===== src/rtl/mips32_mem_dump_if.sv =====
// Memory read port and output word stream shared by the dump engine and its neighbours.
interface mips32_mem_dump_if #(
   parameter int unsigned ADDR_W = 10,
   parameter int unsigned DATA_W = 32
);
   logic              mem_rd_en;
   logic [ADDR_W-1:0] mem_addr;
   logic [DATA_W-1:0] mem_rd_data;
   logic              out_valid;
   logic              out_ready;
   logic [DATA_W-1:0] out_data;
   logic [ADDR_W-1:0] out_addr;

   // Dump engine side: drives reads and the output stream.
   modport master (
      output mem_rd_en, mem_addr, out_valid, out_data, out_addr,
      input  mem_rd_data, out_ready
   );

   // Memory / consumer side.
   modport slave (
      input  mem_rd_en, mem_addr, out_valid, out_data, out_addr,
      output mem_rd_data, out_ready
   );
endinterface


===== src/rtl/mips32_mem_dump.sv =====
// Post-HALT readback engine: reads a word range from memory and streams it out with a checksum.
module mips32_mem_dump #(
   parameter int unsigned ADDR_W = 10,
   parameter int unsigned DATA_W = 32
) (
   input  logic                clk1,
   input  logic                rst,
   input  logic                start,
   input  logic [ADDR_W-1:0]   base_addr,
   input  logic [ADDR_W:0]     count,
   input  logic                halted,
   mips32_mem_dump_if.master   bus,
   output logic                busy,
   output logic                done,
   output logic                err,
   output logic [DATA_W-1:0]   checksum
);
   localparam int unsigned CNT_W = ADDR_W + 1;

   typedef enum logic [2:0] {
      IDLE, WAIT_HALT, READ, CAPTURE, OUT, FINISH
   } state_t;

   state_t            state_q, state_d;
   logic [ADDR_W-1:0] ptr_q, ptr_d;
   logic [CNT_W-1:0]  rem_q, rem_d;
   logic              mem_rd_en_q, mem_rd_en_d;
   logic [ADDR_W-1:0] mem_addr_q, mem_addr_d;
   logic              out_valid_q, out_valid_d;
   logic [DATA_W-1:0] out_data_q, out_data_d;
   logic [ADDR_W-1:0] out_addr_q, out_addr_d;
   logic              busy_q, busy_d;
   logic              done_q, done_d;
   logic              err_q, err_d;
   logic [DATA_W-1:0] chk_q, chk_d;
   logic              active;

   // Next-state and next-output computation; registered outputs track the state being entered.
   always_comb begin
      state_d     = state_q;
      ptr_d       = ptr_q;
      rem_d       = rem_q;
      out_valid_d = out_valid_q;
      out_data_d  = out_data_q;
      out_addr_d  = out_addr_q;
      err_d       = err_q;
      chk_d       = chk_q;
      mem_addr_d  = mem_addr_q;
      active      = (state_q == READ) || (state_q == CAPTURE) || (state_q == OUT);

      case (state_q)
         IDLE: begin
            if (start) begin
               ptr_d   = base_addr;
               rem_d   = count;
               chk_d   = '0;
               err_d   = 1'b0;
               state_d = (count == '0) ? FINISH : WAIT_HALT;
            end
         end
         WAIT_HALT: begin
            if (halted) state_d = READ;
         end
         READ: begin
            state_d = CAPTURE;
         end
         CAPTURE: begin
            out_data_d  = bus.mem_rd_data;
            out_addr_d  = ptr_q;
            out_valid_d = 1'b1;
            state_d     = OUT;
         end
         OUT: begin
            if (bus.out_ready) begin
               chk_d       = chk_q + out_data_q;
               ptr_d       = ptr_q + ADDR_W'(1);
               rem_d       = rem_q - CNT_W'(1);
               out_valid_d = 1'b0;
               state_d     = (rem_d != '0) ? READ : FINISH;
            end
         end
         FINISH: begin
            state_d = IDLE;
         end
         default: begin
            state_d = IDLE;
         end
      endcase

      // Losing HALTED mid-dump aborts: keep what was delivered, flag it, and stop reading.
      if (active && !halted) begin
         state_d     = FINISH;
         err_d       = 1'b1;
         out_valid_d = 1'b0;
         ptr_d       = ptr_q;
         rem_d       = rem_q;
         chk_d       = chk_q;
         out_data_d  = out_data_q;
         out_addr_d  = out_addr_q;
      end

      mem_rd_en_d = (state_d == READ);
      if (mem_rd_en_d) mem_addr_d = ptr_d;
      busy_d = (state_d != IDLE);
      done_d = (state_d == FINISH);
   end

   // State and output registers with asynchronous reset.
   always_ff @(posedge clk1 or posedge rst) begin
      if (rst) begin
         state_q     <= IDLE;
         ptr_q       <= '0;
         rem_q       <= '0;
         mem_rd_en_q <= 1'b0;
         mem_addr_q  <= '0;
         out_valid_q <= 1'b0;
         out_data_q  <= '0;
         out_addr_q  <= '0;
         busy_q      <= 1'b0;
         done_q      <= 1'b0;
         err_q       <= 1'b0;
         chk_q       <= '0;
      end else begin
         state_q     <= state_d;
         ptr_q       <= ptr_d;
         rem_q       <= rem_d;
         mem_rd_en_q <= mem_rd_en_d;
         mem_addr_q  <= mem_addr_d;
         out_valid_q <= out_valid_d;
         out_data_q  <= out_data_d;
         out_addr_q  <= out_addr_d;
         busy_q      <= busy_d;
         done_q      <= done_d;
         err_q       <= err_d;
         chk_q       <= chk_d;
      end
   end

   assign bus.mem_rd_en = mem_rd_en_q;
   assign bus.mem_addr  = mem_addr_q;
   assign bus.out_valid = out_valid_q;
   assign bus.out_data  = out_data_q;
   assign bus.out_addr  = out_addr_q;
   assign busy          = busy_q;
   assign done          = done_q;
   assign err           = err_q;
   assign checksum      = chk_q;
endmodule


===== src/flat_wrapper.sv =====
// flat-port wrapper written by rule: the top's interface ports become plain ports
module mips32_mem_dump_flat 
#(
   parameter int unsigned ADDR_W = 10,
   parameter int unsigned DATA_W = 32
)
  (clk1, rst, start, base_addr, count, halted, busy, done, err, checksum, bus_mem_rd_en, bus_mem_addr, bus_out_valid, bus_out_data, bus_out_addr, bus_mem_rd_data, bus_out_ready);
  mips32_mem_dump_if #(.ADDR_W(ADDR_W), .DATA_W(DATA_W)) bus_i ();
  input  logic clk1;
  input  logic rst;
  input  logic start;
  input  logic [ADDR_W-1:0] base_addr;
  input  logic [ADDR_W:0] count;
  input  logic halted;
  output logic busy;
  output logic done;
  output logic err;
  output logic [DATA_W-1:0] checksum;
  output wire logic [$bits(bus_i.mem_rd_en)-1:0] bus_mem_rd_en;
  output wire logic [$bits(bus_i.mem_addr)-1:0] bus_mem_addr;
  output wire logic [$bits(bus_i.out_valid)-1:0] bus_out_valid;
  output wire logic [$bits(bus_i.out_data)-1:0] bus_out_data;
  output wire logic [$bits(bus_i.out_addr)-1:0] bus_out_addr;
  input wire logic [$bits(bus_i.mem_rd_data)-1:0] bus_mem_rd_data;
  input wire logic [$bits(bus_i.out_ready)-1:0] bus_out_ready;
  assign bus_mem_rd_en = bus_i.mem_rd_en;
  assign bus_mem_addr = bus_i.mem_addr;
  assign bus_out_valid = bus_i.out_valid;
  assign bus_out_data = bus_i.out_data;
  assign bus_out_addr = bus_i.out_addr;
  assign bus_i.mem_rd_data = bus_mem_rd_data;
  assign bus_i.out_ready = bus_out_ready;
  mips32_mem_dump #(.ADDR_W(ADDR_W), .DATA_W(DATA_W)) u_core (.clk1(clk1), .rst(rst), .start(start), .base_addr(base_addr), .count(count), .halted(halted), .bus(bus_i), .busy(busy), .done(done), .err(err), .checksum(checksum));
endmodule

===== config.mk =====
export PLATFORM = ihp-sg13g2
export DESIGN_NAME = mips32_mem_dump_flat
export DESIGN_NICKNAME = d
export VERILOG_FILES = /design/src/rtl/mips32_mem_dump_if.sv /design/src/rtl/mips32_mem_dump.sv /design/src/flat_wrapper.sv
export SDC_FILE = /design/constraint.sdc
export NUM_CORES = 1
export LEC_CHECK = 0
export BUFFER_PORTS_ARGS = -buffer_cell sg13g2_buf_2
export CAP_MARGIN = 0
export CORE_UTILIZATION = 50
export DETAILED_ROUTE_END_ITERATION = 8
export PLACE_DENSITY = 0.72
export SETUP_SLACK_MARGIN = 0.2
export SKIP_LAST_GASP = 1
export SLEW_MARGIN = 5
export SYNTH_ARGS = -nofsm -noshare
export SYNTH_HDL_FRONTEND = slang
export SYNTH_SLANG_ARGS = --single-unit

===== constraint.sdc =====
create_clock -name clk1 -period 8.3 [get_ports clk1]
set_input_delay 1.66 -clock clk1 [delete_from_list [all_inputs] [get_ports clk1]]
set_output_delay 1.66 -clock clk1 [all_outputs]
set_load 0.03 [all_outputs]

==> flow_metrics.tcl, run 1 <==
set metrics [dict create \
    status "finished with violations" \
    violations "max-fanout violations" \
    antenna_found_initial 0 \
    timing.final.hold_violations 0 \
    reg2regPathDepth 13 \
    die_area_mm2 0.03634 \
    nets 1032 \
    grt_pass1_vias 6100 \
    cts_tree "built" \
    grt_pass1_wl_um 40100 \
    total_power_uw 2801 \
    required_ps 8540 \
    pwr-share-seq 0.423 \
    setup.worst_path.start_class "primary input" \
    timing.final.ws_setup_ps 5351 \
    clockBufferDepth 3 \
    cp_slowest_cell "o21ai_1" \
    rrSetupSlack_ps 5630 \
    drc 0 \
    grt_max_degree 17 \
    die_x_um 190.6 \
    relSlewSlack 0.7713 \
    synth_common_cells "o21ai_1 (115), dfrbpq_1 (113), nand2_1 (74)" \
    power_frac_comb 0.292 \
    cp.arrival_ps 3190 \
    finalSetupViolCount 0 \
    worst_pin_slew_ps 573.5 \
    dpl.cell_count 923 \
    nWellTaps 0 \
    ir_drop_mv 2.049 \
    layoutNonFillerInstCount 987 \
    clkPwrFrac 0.284 \
    synth.most_common_cell "o21ai_1" \
    synthTopCellsByArea "dfrbpq_1 (46%), o21ai_1 (8.6%), mux2_1 (6.9%)" \
    max_freq_mhz 339.1 \
    ys_ff_latch 113 \
    syn_to_final_growth_pct 23.43 \
    p_switching_uw 861.9 \
    yosysWarnings 1 \
    start_util 0.5166 \
    wire_per_inst_um 25.46 \
    ctsHoldBuffers 0 \
    vias 5970 \
    grtUsageTotal 0.09394 \
    cts_repair_resize_count 0 \
    cap_viol_max_count 0 \
    hpwl_um 19160 \
    syn_avg_cell_area_um2 15.67 \
    hp-start "u_core.checksum[31]" \
    viasPerCell 6.049 \
    num_antenna_cells 0 \
    clk_pin_slew_worst_paths_ps 20 \
    worstPathMaxFanout 8 \
    yosysTopAreaCellShare 0.4572 \
    worstPathCellList "buf_2 -> o21ai_1 -> nor2_1 -> o21ai_1 -> buf_1 -> buf_1 -> buf_1 -> a21o_1 -> a21o_1" \
    fin_util 0.6376 \
    r2r_start "u_core.bus.out_data[1]" \
    post-synth-top-area-cell "dfrbpq_1" \
    drive_gt1_frac 0.2077 \
    synth_fp_nets 831 \
    gp_congestion 0.5196 \
    synthCells 773 \
    yosysSeqAreaShare 0.4572 \
    worst-setup-path-type "primary input to register" \
    whs_endpoint "u_core.checksum[31]" \
    slowest_delay_ps 300 \
    regToRegEndpoint "u_core.checksum[31]" \
    io_pins 147 \
    insertion_delay_ps 370 \
    end_kind "register" \
    die_y_um 190.6 \
    postCtsSetupBuffers 0 \
    num_rows 40 \
    drv_fanout 1 \
    crit_top_cell "buf_1" \
    dp_worst_setup_slack_ps 5020 \
    syn_area_mm2 0.01211 \
    p_sw_frac 0.3077 \
    drt_wl_total_um 25130 \
    finClkSkew_ps 6.972 \
    drt-pass1-iter-count 6 \
    period_needed_ps 2949 \
    nFillCells 1195 \
    grt_overflow 0 \
    powerDensity_mw_per_mm2 187.4 \
    cts.sinks 113 \
    tns_ps 0 \
    report.final.slew_viol_count 0 \
    clockRootBuffer "buf_8" \
    leakage_uw 0.6345 \
    p_int_uw 1939 \
    coreArea_mm2 0.02344 \
    rsz0062_at_grt "no" \
    drtAntennaViolNets 0 \
    cts_buffers 49 \
    htree_levels 5 \
    io_buffer_count 146 \
    synthFlopType "dfrbpq_1" \
    whs_path_depth 2 \
    period_share 0.3553 \
    drtIter0Drc 374 \
    min_path_type "register to register" \
    ys_types 33 \
]
==> how the worst max path moves through the flow <==
| stage | startpoint | endpoint | slack [ps] | cells past startpoint |
|---|---|---|---|---|
| after global placement | halted | u_core.checksum[2] | 5090 | 9 |
| after global routing | halted | u_core.checksum[9] | 5200 | 9 |
| after detailed placement | halted | u_core.checksum[2] | 5020 | 9 |
| after floorplan | rst | u_core.bus.mem_addr[0] | 4490 | 1 |
| after CTS | halted | u_core.checksum[9] | 5390 | 9 |
| final | halted | u_core.checksum[9] | 5350 | 9 |
==> worst max-delay path, delay by kind of cell <==
family	cells	cell delay, ps
compound gates	4	690
buf+inv	4	680
simple gates	1	170
==> layout make-up <==
class | count | area, um2 | area share
Inverter | 38 | 206.8 | 0.01384
Multi-Input combinational cell | 571 | 5895 | 0.3944
Clock buffer | 49 | 1504 | 0.1006
Timing Repair Buffer | 201 | 1724 | 0.1153
Clock inverter | 15 | 81.65 | 0.005463
Sequential cell | 113 | 5536 | 0.3704
==> metrics by stage <==
step / instance area [um2] / hold WS (ps)
2_1_floorplan: 12110 / 277.4
3_3_place_gp: 13360 / 290.6
3_5_place_dp: 13360 / 298.3
4_1_cts: 14950 / 307.3
5_1_grt: 14950 / 322.3
6_report: 14950 / 301.2
==> flip-flops by register name, summed over array words and instances (netlist names) <==
| name | flops |
|---|---|
| u_core.bus.out_addr | 10 |
| u_core.state_q | 3 |
| u_core.busy | 1 |
| u_core.bus.out_valid | 1 |
| u_core.done | 1 |
| u_core.bus.mem_rd_en | 1 |
| u_core.checksum | 32 |
| u_core.rem_q | 11 |
| u_core.bus.mem_addr | 10 |
| u_core.bus.out_data | 32 |
| u_core.ptr_q | 10 |
| u_core.err | 1 |
==> layout by cell type, fill, tap and decap left out, drive strengths merged, types with 18 or more instances in the layout <==
cell	netlist	layout
dfrbpq	113	113
mux2	46	46
and2	28	28
a21o	18	18
a21oi	54	54
inv	38	53
xnor2	24	24
nor2	53	53
buf	51	250
nand2	76	76
nor3	19	19
nand3	25	25
o21ai	115	115
a22oi	19	19
==> kinds of logic after synthesis <==
logic type | Yosys count | synth area share
buffers and inverters | 89 | 0.05604
AO/OA/AOI/OAI | 214 | 0.1727
multiplexers | 46 | 0.06893
XOR/XNOR | 38 | 0.04555
flip-flops | 113 | 0.4572
AND/OR/NAND/NOR | 273 | 0.1996
==> layer usage <==
| metal | track usage | wire, um | up-vias |
|---|---|---|---|
| Metal4 | 0 | 311 | 0 |
| Metal2 | 0.2422 | 14000 | 2711 |
| Metal1 | - | - | 3182 |
| Metal3 | 0.1441 | 10820 | 77 |
| Metal5 | 0 | 0 | - |
==> power by group through the flow <==
| stage | logic [uW] | registers [uW] | clock network, uW |
|---|---|---|---|
| 2_1_floorplan | 479 | 1280 | 0 |
| 3_3_place_gp | 813 | 1190 | 0 |
| 3_5_place_dp | 819 | 1190 | 0 |
| 4_1_cts | 826 | 1190 | 804 |
| 5_1_grt | 902 | 1210 | 837 |
| 6_report | 819 | 1190 | 797 |
(Power assumes the default switching activity.)
==> inputs of run 2 (changes only) <==
--- a/config.mk
+++ b/config.mk
@@ -5,11 +5,12 @@
 export SDC_FILE = /design/constraint.sdc
 export NUM_CORES = 1
 export LEC_CHECK = 0
+export ABC_AREA = 1
 export BUFFER_PORTS_ARGS = -buffer_cell sg13g2_buf_2
 export CAP_MARGIN = 0
 export CORE_UTILIZATION = 50
 export DETAILED_ROUTE_END_ITERATION = 8
-export PLACE_DENSITY = 0.72
+export PLACE_DENSITY = 0.76
 export SETUP_SLACK_MARGIN = 0.2
 export SKIP_LAST_GASP = 1
 export SLEW_MARGIN = 5
==> constraint.sdc (replaced) <==
create_clock -name clk1 -period 2.4 [get_ports clk1]
set_input_delay 0.48 -clock clk1 [delete_from_list [all_inputs] [get_ports clk1]]
set_output_delay 0.48 -clock clk1 [all_outputs]
set_load 0.03 [all_outputs]
==> run 2 against run 1 <==
The run ends with max-fanout violations, negative setup slack unresolved. Critical endpoint is now u_core.checksum[1]. Critical path depth grew 28. Largest power group unchanged. Flip-flop and latch count did not move. Power rose to 3.9 times the previous value. Global-route usage increased by 1.5 points. Final cell count is 24% higher. Synthesized cell count is 0.78% lower. Highest routed layer unchanged. Wire length is 19% higher. Combinational power rose to 4.8 times the previous value. Clock skew increased by 1.1 ps. Largest cell class is now flip-flops and latches.
==> flow_metrics.tcl, run 2 <==
set metrics [dict create \
    clockBufferDepth 3 \
    htree_levels 5 \
    crit_top_cell "buf_1" \
    timing.final.ws_setup_ps -387.9 \
    synth_fp_nets 825 \
    wl_metal2_um 15690 \
    hpwl_um 17880 \
    synthTopCellsByArea "dfrbpq_1 (49%), nand2_1 (8.5%), mux2_1 (6.5%)" \
    cp.arrival_ps 3010 \
    cap_viol_max_count 0 \
    crit_buf_inv 32 \
    syn_avg_cell_area_um2 14.61 \
    num_rows 39 \
    worst_pin_slew_ps 422.4 \
    clockRootBuffer "buf_8" \
    yosysTopAreaCellShare 0.4941 \
    drv_fanout 1 \
    fin_util 0.7313 \
    insertion_delay_ps 370 \
    cts.sinks 113 \
    synth_common_cells "nand2_1 (131), dfrbpq_1 (113), inv_1 (108)" \
    synthCells 767 \
    startpoint "u_core.checksum[1]" \
    routed.top_layer "Metal4" \
    die_area_mm2 0.03411 \
    syn_to_final_growth_pct 43.64 \
    start_util 0.5091 \
    drtIter0Drc 497 \
    grt_max_degree 17 \
    ys_ff_latch 113 \
    antenna_found_initial 0 \
    grt_pass1_wl_um 42930 \
    dr_wl_metal3_um 12010 \
    hp-start "u_core.bus.out_addr[5]" \
    worstPathMaxFanout 4 \
    reg2regPathDepth 37 \
    num_antenna_cells 0 \
    violations "max-fanout violations, negative setup slack" \
    io_buffer_count 146 \
    die_x_um 184.7 \
    required_ps 2620 \
    post-synth-top-area-cell "dfrbpq_1" \
    nets 1265 \
    max_freq_mhz 358.7 \
    period_needed_ps 2788 \
    leakage_uw 0.5118 \
    cts_tree "built" \
    finalSetupViolCount 21 \
    coreArea_mm2 0.02201 \
    final_common_cell "buf_1" \
    finClkSkew_ps 8.066 \
    yosysSeqAreaShare 0.4941 \
    ys_types 25 \
    metal4_length_um 2316 \
    drt-pass1-iter-count 5 \
    whs_path_depth 2 \
    period_share 1.162 \
    drive_gt1_frac 0.2310 \
    crit_cells 37 \
    grt_overflow 0 \
    cts_buffers 49 \
    drc 0 \
    cp_top_family "buffers and inverters" \
    gp_congestion 0.4999 \
    vias 7060 \
    nWellTaps 0 \
    final_cell_mix "buf_1 (240), buf_2 (168), nand2_1 (122)" \
    yosysWarnings 1 \
    worst-setup-path-type "register to register" \
    cp_slowest_cell "dfrbpq_2" \
    drtAntennaViolNets 0 \
    syn_area_mm2 0.01120 \
    io_pins 147 \
    ir_drop_mv 21.05 \
    grt_pass1_vias 6527 \
    synthFlopType "dfrbpq_1" \
    powerDensity_mw_per_mm2 675.8 \
    rsz0062_at_grt "yes" \
    drt_wl_total_um 30010 \
    end_kind "register" \
    die_y_um 184.7 \
    min_path_type "register to register" \
    status "finished with violations" \
    r2r_start "u_core.checksum[1]" \
    relSlewSlack 0.8315 \
    clk_pin_slew_worst_paths_ps 20 \
    nFillCells 930 \
    slowest_delay_ps 190 \
    wire_per_inst_um 24.58 \
    synth.most_common_cell "nand2_1" \
    grtUsageTotal 0.1089 \
    tns_ps -4195 \
    viasPerCell 5.782 \
    setup.worst_path.start_class "register" \
    report.final.slew_viol_count 0 \
    timing.final.hold_violations 0 \
]
[run 2: changes by cell type after synthesis, moves of 22 or more]
cell	previous run	this run
nand2_2	2	24
o21ai_1	115	72
nand2_1	74	131
nor2_1	53	86
inv_1	38	108
[run 2: layout make-up]
class / count / area [um2] / area share
Sequential cell: 113 / 5547 / 0.3446
Inverter: 108 / 593.3 / 0.03687
Clock buffer: 50 / 1511 / 0.09391
Clock inverter: 15 / 81.65 / 0.005073
Multi-Input combinational cell: 524 / 5008 / 0.3112
Timing Repair Buffer: 411 / 3353 / 0.2083
[run 2: power by group]
part | internal [uW] | switching (uW)
Combinational | 1540 | 2380
Sequential | 3710 | 442
Clock | 2000 | 804
[run 2: per-stage QoR]
| stage | hold slack, ps | std cells | setup slack [ps] | power (uW) | instance area, um2 |
|---|---|---|---|---|---|
| after global routing | 271.5 | 1221 | -622.4 | 11410 | 16090 |
| after detailed placement | 280.8 | 944 | -53.59 | 7385 | 12800 |
| final | 283.3 | 1221 | -387.9 | 10880 | 16090 |
| after CTS | 281.1 | 1158 | 1.840 | 10430 | 15510 |
| after floorplan | 279.1 | 767 | 136.2 | 6316 | 11220 |
| after global placement | 277.0 | 944 | 36.71 | 7327 | 12800 |
[run 2: final timing paths]
check                                               to  slack (ps)
worst max-delay path                u_core.checksum[1]        -390
worst min-delay path            u_core.bus.out_addr[5]         280
worst max register to register      u_core.checksum[1]        -390
worst min register to register  u_core.bus.out_addr[5]         280
max in group asynchronous       u_core.bus.out_data[3]        1450
min in group asynchronous          u_core.checksum[16]         390
[run 2: routing by layer]
layer / vias to the layer above / GRT usage
Metal2: 3202 / 0.2839
Metal4: 0 / 0.006981
Metal1: 3476 / -
Metal5: - / 0
Metal3: 382 / 0.1592
[run 2: logic make-up (layout without fill, tap and decap cells)]
group | after synthesis | count (layout) | synth area share
xor+xnor | 6 | 6 | 0.007774
flops | 113 | 113 | 0.4941
buf+inv | 130 | 584 | 0.06737
simple gates | 329 | 329 | 0.2377
mux | 40 | 40 | 0.06478
compound gates | 149 | 149 | 0.1282
[run 2: tightest hold or removal path, delay by kind of cell (launching register included)]
| kind | cells | cell delay, ps |
|---|---|---|
| AND/OR/NAND/NOR | 1 | 40 |
| AO/OA/AOI/OAI | 1 | 40 |
| flip-flops | 1 | 170 |
[run 2: what timing repair did]
| item | in CTS | in global routing |
|---|---|---|
| gates resized for setup | 9 | 39 |
| cloned | 0 | 0 |
| pin swaps | 8 | 19 |
| hold buffers | 0 | 0 |
| endpoints found under the setup margin | 16 | 32 |
| setup buffers | 149 | 63 |
==> inputs of run 3 (changes only) <==
--- a/config.mk
+++ b/config.mk
@@ -9,6 +9,7 @@
 export BUFFER_PORTS_ARGS = -buffer_cell sg13g2_buf_2
 export CAP_MARGIN = 0
 export CORE_UTILIZATION = 50
+export CTS_BUF_LIST = sg13g2_buf_2
 export DETAILED_ROUTE_END_ITERATION = 8
 export PLACE_DENSITY = 0.76
 export SETUP_SLACK_MARGIN = 0.2
==> run 3 against run 2 <==
The flow still finishes with violations (max-fanout violations, negative setup slack). Final cell count decreased by 3.6%. Clock power decreased by 66%. Count of clock-buffer cells in the layout unchanged. Combinational power decreased by 7.7%. Critical endpoint unchanged.
==> flow_metrics.tcl, run 3 (synthesis gave the netlist of run 2 again) <==
set metrics [dict create \
    cts_tree "built" \
    final_common_cell "buf_2" \
    gp_congestion 0.4999 \
    dpl.cell_count 944 \
    ctsHoldBuffers 0 \
    grt_max_degree 17 \
    crit_top_cell "buf_1" \
    die_x_um 184.7 \
    vias 6552 \
    ir_drop_mv 10.47 \
    whs_path_depth 3 \
    timing.final.hold_violations 0 \
    clockBufferDepth 3 \
    worst_pin_slew_ps 346.3 \
    drive_gt1_frac 0.2387 \
    htree_levels 5 \
    finalSetupViolCount 19 \
    clockRootBuffer "buf_2" \
    drtAntennaViolNets 0 \
    wire_per_inst_um 22.89 \
    leakage_uw 0.5456 \
    start_util 0.5091 \
    clk_pin_slew_worst_paths_ps 50 \
    worst-setup-path-type "register to register" \
    die_y_um 184.7 \
    wl_metal2_um 13950 \
    crit_cells 36 \
    io_buffer_count 146 \
    cp_slowest_cell "dfrbpq_2" \
    timing.final.ws_setup_ps -428.8 \
    final_cell_mix "buf_2 (216), buf_1 (197), nand2_1 (121)" \
    dr_wl_metal3_um 11220 \
    required_ps 2690 \
    grtUsageTotal 0.09948 \
    drt_wl_total_um 26940 \
    min_path_type "primary input to register" \
    crit_buf_inv 32 \
    drtIter0Drc 459 \
    end_kind "register" \
    period_needed_ps 2829 \
    cts_buffers 49 \
    layoutNonFillerInstCount 1177 \
    worstPathMaxFanout 3 \
    metal4_length_um 1749 \
    io_pins 147 \
    nWellTaps 0 \
    drt-pass1-iter-count 5 \
    antenna_found_initial 0 \
    slowest_delay_ps 200 \
    grt_pass1_vias 6260 \
    die_area_mm2 0.03411 \
    viasPerCell 5.567 \
    relSlewSlack 0.8619 \
    hpwl_um 17880 \
    report.final.slew_viol_count 0 \
    finClkSkew_ps 22.70 \
    insertion_delay_ps 430 \
    coreArea_mm2 0.02201 \
    dp_worst_setup_slack_ps -53.59 \
    grt_overflow 0 \
    status "finished with violations" \
    violations "max-fanout violations, negative setup slack" \
    drc 0 \
    num_antenna_cells 0 \
    num_rows 39 \
    grt_pass1_wl_um 39430 \
    cts.sinks 113 \
    cp.arrival_ps 3120 \
    max_freq_mhz 353.5 \
    setup.worst_path.start_class "register" \
    drv_fanout 1 \
    syn_to_final_growth_pct 31.32 \
    period_share 1.179 \
    powerDensity_mw_per_mm2 590.1 \
    nets 1221 \
    rsz0062_at_grt "yes" \
    cap_viol_max_count 0 \
    reg2regPathDepth 36 \
    cp_top_family "buffers and inverters" \
    rrSetupSlack_ps -430 \
]
-- run 3: routing by layer --
metal / GRT usage / vias up / share of wire
Metal5: 0 / - / 0.00074
Metal4: 0.01080 / 5 / 0.065
Metal3: 0.1533 / 251 / 0.42
Metal2: 0.2445 / 2922 / 0.52
Metal1: - / 3374 / -
-- run 3: per-stage QoR --
stage	hold WS, ps	utilization	instance area, um2	total power [uW]	TNS [ps]
floorplan	279.1	-	11220	6316	0
global placement	277.0	0.5817	12800	7327	0
detailed placement	280.8	0.5817	12800	7385	-108.8
CTS	199.9	0.6426	14140	8457	-6.804
global route	161.0	0.6686	14710	9205	-7177
finish	238.1	0.6686	14710	8683	-3962
-- run 3: final timing paths --
check / from / end
worst max-delay path: u_core.bus.out_data[0] / u_core.checksum[1]
max in group asynchronous: rst / u_core.bus.out_data[3]
min in group asynchronous: rst / u_core.checksum[16]
worst min register to register: u_core.bus.out_addr[5] / u_core.bus.out_addr[5]
worst min-delay path: bus_mem_rd_data[21] / u_core.bus.out_data[21]
worst max register to register: u_core.bus.out_data[0] / u_core.checksum[1]
-- run 3: repair_timing --
action                     4_1_cts  5_1_grt
setup buffers                  107       61
gates resized for setup          7       38
pin swaps                        7       23
setup endpoints to repair       16       32
-- run 3: layout make-up --
cell class              instances  area [um2]
fillers                      1085        7294
flip-flops and latches        113        5548
multi-input cells             524        5006
repair buffers                367        3030
inverters                     108       593.3
clock buffers                  50       453.6
clock inverters                15       81.65
-- run 3: power by group --
group	switching [uW]	total, uW	internal [uW]
clock network	519	945	426
logic	2220	3620	1400
registers	426	4120	3700
total	3160	8680	5520
-- run 3: tightest hold or removal path, cell delays in order --
cell,delay (ps)
buf_2,50
nor2_1,30
a21oi_1,30
